==> src/rtl/sram_arb_ctrl.sv <==
// Two-port arbiter and strobe sequencer for the iceFUN external 16-bit async SRAM/PSRAM.
// Define SRAM_ARB_RR_EN for round-robin arbitration; otherwise port A has fixed priority.
module sram_arb_ctrl #(
    parameter int ADDR_W      = 22,
    parameter int DATA_W      = 16,
    parameter int WAIT_CYCLES = 2
) (
    input  logic              clk,
    input  logic              rst_n,

    input  logic              a_req,
    input  logic              a_wr,
    input  logic [ADDR_W-1:0] a_addr,
    input  logic [DATA_W-1:0] a_wdata,
    input  logic [1:0]        a_be,
    output logic              a_done,
    output logic [DATA_W-1:0] a_rdata,

    input  logic              b_req,
    input  logic              b_wr,
    input  logic [ADDR_W-1:0] b_addr,
    input  logic [DATA_W-1:0] b_wdata,
    input  logic [1:0]        b_be,
    output logic              b_done,
    output logic [DATA_W-1:0] b_rdata,

    output logic              mem_ce_n,
    output logic              mem_ce2,
    output logic              mem_we_n,
    output logic              mem_oe_n,
    output logic              mem_lb_n,
    output logic              mem_ub_n,
    output logic [ADDR_W-1:0] mem_addr,
    output logic [DATA_W-1:0] mem_wdata,
    output logic              mem_dq_oe,
    input  logic [DATA_W-1:0] mem_rdata
);

    typedef enum logic [1:0] {IDLE, SETUP, ACCESS, HOLD} state_t;

    state_t     state;
    logic [3:0] wait_cnt;
    logic       sel_b;
    logic       lat_wr;
    logic       grant_b;

`ifdef SRAM_ARB_RR_EN
    // last_b = 1 means port B held the previous grant, so A wins the next tie.
    logic last_b;

    assign grant_b = b_req & (~a_req | ~last_b);

    always_ff @(posedge clk or negedge rst_n) begin
        if (!rst_n) begin
            last_b <= 1'b1;
        end else if (state == IDLE && (a_req || b_req)) begin
            last_b <= grant_b;
        end
    end
`else
    assign grant_b = b_req & ~a_req;
`endif

    always_ff @(posedge clk or negedge rst_n) begin
        if (!rst_n) begin
            state     <= IDLE;
            wait_cnt  <= 4'd0;
            sel_b     <= 1'b0;
            lat_wr    <= 1'b0;
            mem_ce_n  <= 1'b1;
            mem_ce2   <= 1'b0;
            mem_we_n  <= 1'b1;
            mem_oe_n  <= 1'b1;
            mem_lb_n  <= 1'b1;
            mem_ub_n  <= 1'b1;
            mem_addr  <= '0;
            mem_wdata <= '0;
            mem_dq_oe <= 1'b0;
            a_done    <= 1'b0;
            b_done    <= 1'b0;
            a_rdata   <= '0;
            b_rdata   <= '0;
        end else begin
            a_done <= 1'b0;
            b_done <= 1'b0;
            case (state)
                IDLE: begin
                    if (a_req || b_req) begin
                        sel_b                <= grant_b;
                        lat_wr               <= grant_b ? b_wr : a_wr;
                        mem_addr             <= grant_b ? b_addr : a_addr;
                        mem_wdata            <= grant_b ? b_wdata : a_wdata;
                        {mem_ub_n, mem_lb_n} <= ~(grant_b ? b_be : a_be);
                        mem_dq_oe            <= grant_b ? b_wr : a_wr;
                        mem_ce_n             <= 1'b0;
                        mem_ce2              <= 1'b1;
                        state                <= SETUP;
                    end
                end
                SETUP: begin
                    wait_cnt <= 4'(WAIT_CYCLES);
                    mem_we_n <= ~lat_wr;
                    mem_oe_n <= lat_wr;
                    state    <= ACCESS;
                end
                ACCESS: begin
                    // Read data is sampled on the last strobe cycle, while oe_n is still low.
                    if (wait_cnt == 4'd1) begin
                        mem_we_n <= 1'b1;
                        mem_oe_n <= 1'b1;
                        if (sel_b) begin
                            b_done <= 1'b1;
                            if (!lat_wr) b_rdata <= mem_rdata;
                        end else begin
                            a_done <= 1'b1;
                            if (!lat_wr) a_rdata <= mem_rdata;
                        end
                        state <= HOLD;
                    end else begin
                        wait_cnt <= wait_cnt - 4'd1;
                    end
                end
                HOLD: begin
                    mem_ce_n  <= 1'b1;
                    mem_ce2   <= 1'b0;
                    mem_lb_n  <= 1'b1;
                    mem_ub_n  <= 1'b1;
                    mem_dq_oe <= 1'b0;
                    state     <= IDLE;
                end
                default: state <= IDLE;
            endcase
        end
    end

endmodule

==> config.mk <==
export PLATFORM = ihp-sg13g2
export DESIGN_NAME = sram_arb_ctrl
export DESIGN_NICKNAME = d
export VERILOG_FILES = /design/src/rtl/sram_arb_ctrl.sv
export SDC_FILE = /design/constraint.sdc
export NUM_CORES = 1
export LEC_CHECK = 0
export BUFFER_PORTS_ARGS = -buffer_cell sg13g2_buf_4
export CELL_PAD_IN_SITES_DETAIL_PLACEMENT = 1
export CELL_PAD_IN_SITES_GLOBAL_PLACEMENT = 2
export CORE_ASPECT_RATIO = 0.8
export CORE_MARGIN = 20
export CORE_UTILIZATION = 32
export DETAILED_ROUTE_END_ITERATION = 10
export PLACE_DENSITY_LB_ADDON = 0.1
export RECOVER_POWER = 50
export REMOVE_ABC_BUFFERS = 1
export SLEW_MARGIN = 20
export SYNTH_ARGS = -nofsm -noshare
export SYNTH_HDL_FRONTEND = slang
export SYNTH_SLANG_ARGS = --single-unit
==> constraint.sdc <==
create_clock -name clk -period 1.9 [get_ports clk]
set_clock_uncertainty 0.2 [all_clocks]
set_input_delay 0.19 -clock clk [delete_from_list [all_inputs] [get_ports clk]]
set_output_delay 0.19 -clock clk [all_outputs]
set_load 0.03 [all_outputs]
==> results.py, run 1 <==
metrics = {
    "sta": {
        "drv_fanout": 1,
        "hold_viol": 0,
        "slew_violations": 0,
        "fin_crit_ns": 1.803,
        "tightestPinTransition_ns": 0.3450,
        "post-route-period-util": 0.9487,
        "finalSetupTns_ns": 0,
        "fmax_mhz": 554.8,
        "relSlewSlack": 0.8624,
        "timing.hold.ws_ns": 0.01665,
        "rsz0062_at_grt": "no",
        "finalSetupViolCount": 0,
    },
    "clocking": {
        "numClockSinks": 87,
        "htreeDepth": 4,
        "cts_setup_buffers": 0,
        "cts_tree": "built",
        "clockBufferDepth": 2,
        "clk_latency_ns": 0.29,
        "cts_buffers": 17,
        "cts_root_buf": "buf_8",
        "clkTransAtPathRegs_ns": 0.03,
    },
    "yosys": {
        "syn_area_um2": 6984,
        "synth_comb_area_leader": "multiplexers",
        "synth.distinct_cells": 22,
        "yosys.area.top_type": "dfrbpq_1",
        "synth-seq-cells": 87,
        "netlist_top_cells_area": "dfrbpq_1, mux2_1, mux2_2, nand3_1, buf_1",
        "synthFlopType": "dfrbpq_1",
        "synthXorXnorAreaFrac": 0.002079,
        "yosys.area_share.simple": 0.05820,
        "avgSynthCellArea_um2": 25.21,
        "yosysWarnings": 1,
        "synth_mux_area_frac": 0.2837,
        "synth-compound-area-share": 0.02024,
        "seq_area_frac_synth": 0.6103,
        "synth_top_area_frac": 0.6103,
        "netlist_instances": 277,
    },
    "floorplan": {
        "start_util": 0.3300,
        "tapCellCount": 0,
        "core-area_um2": 21160,
        "die_h_um": 172.1,
        "die_x_um": 205.2,
        "die_area_um2": 35320,
        "ioPinCount": 181,
        "num_rows": 34,
    },
    "worst_setup_path": {
        "startpoint_type": "primary input",
        "crit_type": "primary input to flop",
        "cp.required_ns": 1.88,
        "worst_ep_arrival_time_ns": 1.78,
        "crit_path_max_fanout": 8,
        "endpoint_kind": "flop",
    },
    "layout": {
        "seq_area_um2": 4262,
        "multiInputGateArea_um2": 2540,
        "drive_gt1_frac": 0.2314,
        "area_growth_pct": 65.37,
        "mostFrequentLayoutCell": "buf_1",
        "num_antenna_cells": 0,
        "fin_nets": 700,
        "final_cell_mix": "buf_1, buf_4, mux2_1",
        "filler_cell_count": 1257,
        "final_cells": 605,
    },
    "status": {
        "violations": "fanout limit",
        "outcome": "complete, but fails checks",
    },
    "grt": {
        "grt-ovfl-total": 0,
        "grt_max_degree": 17,
        "grt_pass1_wl_um": 28870,
        "grt_pass1_vias": 3683,
        "grt_usage": 0.07478,
        "antenna_found_initial": 0,
    },
    "drt": {
        "dr.pass1.iters": 4,
        "wl_per_cell_um": 32.54,
        "totalWireLength_um": 19690,
        "drc": 0,
        "num_vias": 3178,
        "final_antenna_net_count": 0,
        "drt-initial-drc-count": 83,
        "via_per_inst": 5.253,
    },
    "power_and_ir_drop": {
        "internal-power_mw": 5.963,
        "seqPwrFrac": 0.472,
        "p_per_area_nw_per_um2": 711.2,
        "p_sw_mw": 2.250,
        "p_comb_frac": 0.303,
        "switching_share": 0.2739,
        "vdd_ir_drop_max_v": 0.009903,
        "pwr-share-clk": 0.225,
        "p_leak_nw": 669.0,
    },
    "place": {
        "io_buffers": 180,
        "place_congestion": 0.5677,
        "dp_hpwl_um": 14860,
        "dp.cells": 485,
    },
    "job": {
        "maxCapViolCount": 0,
    },
    "worst_hold_path": {
        "hold_class": "primary input to flop",
    },
}
==> worst paths after layout <==
check,slack [ns],endpoint,depth (start not counted),start
min in group asynchronous,0.41,mem_wdata[10],2,rst_n
setup / recovery,0.1,mem_wdata[0],8,b_req
hold reg to reg,0.08,a_done,1,sel_b
max in group asynchronous,0.58,mem_addr[0],4,rst_n
hold / removal,0.02,mem_addr[1],3,b_addr[1]
setup reg to reg,0.23,lat_wr,6,state[1]
==> sequential cells by signal (all words and copies together) (netlist names), 2 cells and up <==
name / flops
mem_addr: 22
a_rdata: 16
b_rdata: 16
mem_wdata: 16
wait_cnt: 4
state: 2
==> cells in the mapped netlist, types with 3 or more instances <==
library cell  number
o21ai_1            6
nor2_1             9
nand2_1            8
mux2_1            96
inv_1              8
nor3_2             3
nand3_1           12
mux2_2            12
nor2b_1            4
a22oi_1            4
buf_1             11
dfrbpq_1          87
nand2b_1           4
==> critical path, stage by stage <==
cell and delay (ns):
dlygate4sd3_1 0.36, buf_4 0.10, nor2b_2 0.14, buf_1 0.15, buf_2 0.18, mux2_1 0.19
dlygate4sd3_1 0.38, mux2_1 0.11
==> metrics by stage <==
step                      power (mW)  utilization  worst slack, ns  cell area (um^2)
after CTS                      8.788       0.5719          0.01966             12100
after global routing           8.583       0.5458          0.01974             11550
after floorplan                5.439            -          -0.4675              6857
final                          8.214       0.5458          0.09747             11550
after global placement         6.733       0.4631           0.3401              9800
after detailed placement       6.764       0.4631           0.2786              9800
==> cell type report <==
class | instances | area share
Sequential cell | 87 | 0.3690
Inverter | 9 | 0.004399
Timing Repair Buffer | 315 | 0.3375
Clock inverter | 9 | 0.004242
Clock buffer | 17 | 0.06489
Multi-Input combinational cell | 168 | 0.2200
==> power by group through the flow <==
| stage | sequential [mW] | combinational [mW] | clock (mW) |
|---|---|---|---|
| after floorplan | 4.49 | 0.950 | 0 |
| after global placement | 3.93 | 2.80 | 0 |
| after detailed placement | 3.95 | 2.82 | 0 |
| after CTS | 3.93 | 2.98 | 1.88 |
| after global routing | 3.95 | 2.68 | 1.95 |
| final | 3.88 | 2.49 | 1.85 |
==> per-layer routing <==
| metal | share of wire | wire length [um] | track usage | up-vias |
|---|---|---|---|---|
| Metal3 | 0.41 | 8003 | 0.1124 | 2 |
| Metal5 | 0 | 0 | 0 | - |
| Metal2 | 0.59 | 11670 | 0.1976 | 1471 |
| Metal4 | 0.00076 | 15 | 0 | 0 |
| Metal1 | - | - | - | 1705 |
==> cells by family after synthesis <==
family,Yosys count
buf+inv,22
simple gates,45
xor+xnor,1
mux,108
compound gates,14
flops,87
==> what timing repair did <==
| action | in CTS | in global routing |
|---|---|---|
| hold buffers | 92 | 2 |
| resized for setup | 0 | 1 |
| setup endpoints to repair | 0 | 6 |
| hold endpoints to repair | 74 | 2 |
(Power assumes the default switching activity.)
==> run 2: changes to the inputs <==
SETUP_SLACK_MARGIN = 0.3   (was not set)
==> run 2 against run 1 <==
The flow still finishes with violations (fanout limit). Hold slack worse by 0.0078 ns. Critical path type is now flop to flop. Clock-buffer cell count unchanged. Wire length up 0.11%. Sequential power about the same. Setup slack better by 0.24 ns. Register-to-register slack better by 0.11 ns. Largest power group unchanged. Critical path depth down 2. Final area up 0.42%. Global-route usage up 0.058 points.
==> results.py, run 2 (synthesis results as in run 1) <==
metrics = {
    "sta": {
        "timing.hold.ws_ns": 0.008884,
        "rsz0062_at_grt": "no",
        "relSlewSlack": 0.8983,
        "drv_fanout": 1,
        "tightestPinTransition_ns": 0.2550,
        "fmax_mhz": 641.8,
        "slew_violations": 0,
        "post-route-period-util": 0.8200,
        "finalSetupTns_ns": 0,
        "finalSetupViolCount": 0,
        "fin_crit_ns": 1.558,
        "hold_viol": 0,
    },
    "job": {
        "maxCapViolCount": 0,
    },
    "power_and_ir_drop": {
        "switching_share": 0.2745,
        "p_per_area_nw_per_um2": 709.4,
        "p_leak_nw": 665.9,
        "vdd_ir_drop_max_v": 0.009968,
        "internal-power_mw": 5.969,
        "p_comb_frac": 0.303,
        "pwr-share-clk": 0.225,
        "p_sw_mw": 2.258,
        "seqPwrFrac": 0.471,
        "total_power_mw": 8.228,
    },
    "drt": {
        "via_per_inst": 5.281,
        "drc": 0,
        "num_vias": 3216,
        "drt-initial-drc-count": 87,
        "totalWireLength_um": 19710,
        "dr.pass1.iters": 4,
        "final_antenna_net_count": 0,
        "wl_per_cell_um": 32.36,
    },
    "grt": {
        "grt_pass1_wl_um": 29080,
        "grt_max_degree": 17,
        "grt-ovfl-total": 0,
        "grt_usage": 0.07537,
        "grt_pass1_vias": 3728,
        "antenna_found_initial": 0,
    },
    "worst_setup_path": {
        "endpoint_kind": "flop",
        "crit_type": "flop to flop",
        "worst_ep_arrival_time_ns": 1.53,
        "cp.required_ns": 1.87,
        "r2r_slack_ns": 0.34,
        "reg2reg_depth": 6,
        "rr_startpoint": "wait_cnt[1]",
        "r2r_end": "a_rdata[1]",
        "crit_path_max_fanout": 7,
        "startpoint_type": "flop",
    },
    "status": {
        "outcome": "complete, but fails checks",
        "violations": "fanout limit",
    },
    "layout": {
        "num_antenna_cells": 0,
        "filler_cell_count": 1263,
        "final_cells": 609,
        "fin_nets": 704,
        "mostFrequentLayoutCell": "buf_1",
        "top_register": "mem_addr",
        "area_growth_pct": 66.07,
        "final_cell_mix": "buf_1, buf_4, mux2_1",
        "largest_reg_flops": 22,
        "drive_gt1_frac": 0.2348,
        "final_util": 0.5481,
    },
    "worst_hold_path": {
        "hold_class": "primary input to flop",
        "min-delay-start": "a_req",
        "hold_depth": 4,
        "hold_end": "mem_dq_oe",
    },
    "clocking": {
        "clkTransAtPathRegs_ns": 0.03,
        "clockBufferDepth": 2,
        "htreeDepth": 4,
        "cts_tree": "built",
        "cts_root_buf": "buf_8",
        "numClockSinks": 87,
        "clk_latency_ns": 0.29,
        "cts_buffers": 17,
    },
    "place": {
        "place_congestion": 0.5677,
        "dp.cells": 485,
        "dp_hpwl_um": 14860,
        "io_buffers": 180,
    },
    "floorplan": {
        "die_area_um2": 35320,
        "tapCellCount": 0,
        "die_h_um": 172.1,
        "ioPinCount": 181,
        "num_rows": 34,
        "core-area_um2": 21160,
        "start_util": 0.3300,
        "die_x_um": 205.2,
    },
}
## run 2: cell types whose count changed in the layout (fill, tap and decap cells not counted)
| cell | previous run | this run |
|---|---|---|
| nor2b_2 | 1 | 0 |
| nor2_1 | 9 | 8 |
| buf_8 | 2 | 3 |
| nor2_2 | 0 | 1 |
| nor2b_1 | 3 | 4 |
| buf_1 | 114 | 115 |
| buf_2 | 5 | 7 |
## run 2: cell type report
class                      count  area [um^2]  share of cell area
clock buffer                  17        749.3             0.06461
clock inverter                 9        48.99            0.004224
inverter                       9        50.80            0.004380
multi-input combinational    168         2540              0.2190
sequential                    87         4262              0.3675
timing repair buffer         319         3946              0.3403
## run 2: worst max-delay path: stages (launching register included)
cell      delay (ns)
dfrbpq_1        0.22
nor3_1          0.22
nand4_1         0.16
buf_1           0.14
nor3_2          0.13
buf_2           0.18
mux2_2          0.20
## run 2: worst max path at each step
| stage | startpoint | to | slack, ns | cells after the start |
|---|---|---|---|---|
| after floorplan | state[1] | lat_wr | -0.47 | 4 |
| after global placement | wait_cnt[1] | b_rdata[15] | 0.34 | 5 |
| after detailed placement | state[1] | mem_wdata[4] | 0.28 | 5 |
| after CTS | wait_cnt[1] | b_rdata[3] | 0.31 | 5 |
| after global routing | wait_cnt[1] | a_rdata[1] | 0.24 | 6 |
| final | wait_cnt[1] | a_rdata[1] | 0.34 | 6 |
## run 2: metal layers
layer	wire length, um	GRT usage	vias to the layer above	share of wire
Metal3	8082	0.1140	10	0.41
Metal2	11530	0.1981	1494	0.59
Metal1	-	-	1712	-
Metal4	97	0	0	0.0049
Metal5	0	0	-	0
## run 2: metrics by stage
stage / cell area [um^2] / setup WS [ns]
final: 11600 / 0.3419
after global routing: 11600 / 0.2445
after CTS: 12100 / 0.3132
after detailed placement: 9800 / 0.2786
after global placement: 9800 / 0.3401
after floorplan: 6857 / -0.4675
## run 2: power groups by stage
stage | sequential (mW) | combinational [mW] | clock [mW]
6_report | 3.88 | 2.50 | 1.85
3_3_place_gp | 3.93 | 2.80 | 0
4_1_cts | 3.93 | 2.98 | 1.88
5_1_grt | 3.96 | 2.69 | 1.96
3_5_place_dp | 3.95 | 2.82 | 0
2_1_floorplan | 4.49 | 0.950 | 0
## run 2: repair_timing
action | 4_1_cts | 5_1_grt
hold buffers | 92 | 2
setup endpoints to repair | 8 | 32
endpoints found under the hold margin | 74 | 2
setup buffers | 0 | 4
pin swaps | 0 | 2
gates resized for setup | 1 | 2
==> run 3: changes to the inputs <==
ABC_AREA = 1   (was not set)
CORE_UTILIZATION = 30   (was 32)
clock period = 1.5 ns   (was 1.9 ns; I/O delays follow)
==> run 3 against run 2 <==
The flow still finishes with violations (fanout limit). Highest routed layer unchanged. Synthesized cell count increased by 56%. Sequential power increased by 26%. Register-to-register slack got worse by 0.15 ns. Utilization hardly changed.
==> results.py, run 3 <==
metrics = {
    "grt": {
        "grt_pass1_wl_um": 34970,
        "grt_usage": 0.08324,
        "grt_pass1_vias": 4689,
        "grt_max_degree": 17,
        "grt-ovfl-total": 0,
        "antenna_found_initial": 0,
    },
    "clocking": {
        "clockBufferDepth": 2,
        "numClockSinks": 87,
        "htreeDepth": 4,
        "cts_tree": "built",
        "clk_latency_ns": 0.29,
        "clkTransAtPathRegs_ns": 0.03,
        "cts_root_buf": "buf_8",
        "cts_buffers": 17,
    },
    "layout": {
        "final_cell_mix": "buf_1, buf_4, nand2_1",
        "post-route-cell-area_um2": 12430,
        "drive_gt1_frac": 0.2437,
        "num_antenna_cells": 0,
        "filler_cell_count": 1494,
        "area_growth_pct": 75.35,
        "final_cells": 796,
        "largest_reg_flops": 22,
        "multiInputGateArea_um2": 2373,
        "top_register": "mem_addr",
        "mostFrequentLayoutCell": "buf_1",
        "fin_nets": 891,
        "seq_area_um2": 4267,
    },
    "yosys": {
        "netlist_top_cells_area": "dfrbpq_1, nand2_1, a22oi_1, a21oi_1, nand3_1",
        "synthFlopType": "dfrbpq_1",
        "netlist_instances": 432,
        "avgSynthCellArea_um2": 16.41,
        "seq_area_frac_synth": 0.6014,
        "synth.distinct_cells": 21,
        "ys_top_cells_by_count": "nand2_1, dfrbpq_1, inv_1, a21oi_1, a22oi_1",
        "synth-seq-cells": 87,
        "synth_top_area_frac": 0.6014,
        "yosysWarnings": 1,
        "synthMostInstantiatedCell": "nand2_1",
        "yosys.area.top_type": "dfrbpq_1",
        "syn_area_um2": 7089,
    },
    "sta": {
        "finalSetupTns_ns": 0,
        "relSlewSlack": 0.9029,
        "fin_crit_ns": 1.312,
        "hold_viol": 0,
        "fmax_mhz": 762.4,
        "drv_fanout": 1,
        "tightestPinTransition_ns": 0.2434,
        "finalSetupViolCount": 0,
        "slew_violations": 0,
        "post-route-period-util": 0.8744,
        "timing.hold.ws_ns": 0.02473,
        "rsz0062_at_grt": "yes",
    },
    "drt": {
        "dr.pass1.iters": 4,
        "via_per_inst": 5.324,
        "drt-initial-drc-count": 147,
        "num_vias": 4238,
        "final_antenna_net_count": 0,
        "wl_per_cell_um": 30.03,
        "totalWireLength_um": 23900,
        "drc": 0,
    },
    "place": {
        "placed_cell_area_um2": 9954,
        "dp_hpwl_um": 17330,
        "io_buffers": 180,
        "place_congestion": 0.5657,
        "dp.cells": 646,
    },
    "power_and_ir_drop": {
        "total_power_mw": 10.88,
        "p_per_area_nw_per_um2": 875.0,
        "vdd_ir_drop_max_v": 0.007948,
        "p_leak_nw": 685.5,
    },
    "floorplan": {
        "num_rows": 35,
        "die_h_um": 177.5,
        "core-area_um2": 22670,
        "start_util": 0.3127,
        "tapCellCount": 0,
        "die_x_um": 211.9,
        "ioPinCount": 181,
        "die_area_um2": 37600,
    },
    "worst_setup_path": {
        "max_stage_delay_ns": 0.21,
        "cp.required_ns": 1.48,
        "crit_path_max_fanout": 5,
        "crit_path_top_delay_cell": "dfrbpq_2",
        "path_buf_inv": 5,
        "crit_family": "simple AND/OR/NAND/NOR gates",
        "reg2reg_depth": 10,
        "crit_path_cell_trace": "inv_4, nor2_1, inv_4, nor2_2, nand3_1, buf_4, buf_8, buf_8, nand2_2, nand2_1",
        "startpoint_type": "flop",
        "worst_ep_arrival_time_ns": 1.29,
        "worst-path-stages": 10,
        "endpoint_kind": "flop",
        "crit_type": "flop to flop",
    },
    "job": {
        "maxCapViolCount": 0,
    },
    "worst_hold_path": {
        "hold_class": "primary input to flop",
        "hold_depth": 4,
    },
    "status": {
        "outcome": "complete, but fails checks",
        "violations": "fanout limit",
    },
}
==> run 3: changes by cell type in the layout (fill, tap and decap cells not counted), moves of 25 or more <==
cell and delta:
mux2_1 -96, nand2_1 +94, inv_1 +41, a22oi_1 +34, a21oi_1 +33, nand3_1 +25
==> run 3: what timing repair did <==
action | in CTS | in global routing
setup endpoints to repair | 53 | 61
setup buffers | 14 | 10
endpoints found under the hold margin | 78 | 0
hold buffers | 100 | 0
resized for setup | 13 | 58
pin swaps | 5 | 16
==> run 3: path summary, 6_finish.rpt <==
| kind | start | to | slack (ns) |
|---|---|---|---|
| max | state[1] | a_rdata[1] | 0.19 |
| max in group asynchronous | rst_n | mem_addr[11] | 0.24 |
| min | b_req | sel_b | 0.02 |
| min reg2reg | b_rdata[4] | b_rdata[4] | 0.09 |
| min in group asynchronous | rst_n | b_rdata[11] | 0.36 |
| max reg2reg | state[1] | a_rdata[1] | 0.19 |
==> run 3: power by group <==
part	internal [mW]	switching (mW)
clock	1.61	0.739
combinational	1.38	2.24
sequential	4.52	0.382
==> run 3: logic make-up (layout without fill, tap and decap cells) <==
group	after synthesis	in the layout	share of synthesized area
simple gates	177	177	0.1974
flops	87	87	0.6014
compound gates	89	89	0.1240
buf+inv	79	443	0.07731
==> run 3: per-layer routing <==
layer | routed length (um) | global-route usage | vias up
Metal5 | 0 | 0 | -
Metal4 | 291 | 0 | 0
Metal3 | 9564 | 0.1212 | 41
Metal2 | 14040 | 0.2245 | 1986
Metal1 | - | - | 2211
==> run 3: tightest hold or removal path, cell delays in order <==
cell and delay [ns]:
buf_4 0.06, nand2b_1 0.06, buf_1 0.13, o21ai_1 0.08
==> run 3: area by class of cell <==
type,instances,share of cell area
Inverter,52,0.02408
Clock inverter,9,0.003941
Timing Repair Buffer,365,0.3775
Clock buffer,17,0.06028
Sequential cell,87,0.3433
Multi-Input combinational cell,266,0.1909
==> run 3: through the flow <==
stage	setup slack [ns]	util
final	0.1884	0.5483
after detailed placement	0.1236	0.4391
after global routing	0.1476	0.5483
after floorplan	-1.425	-
after global placement	0.1660	0.4391
after CTS	0.2931	0.5549
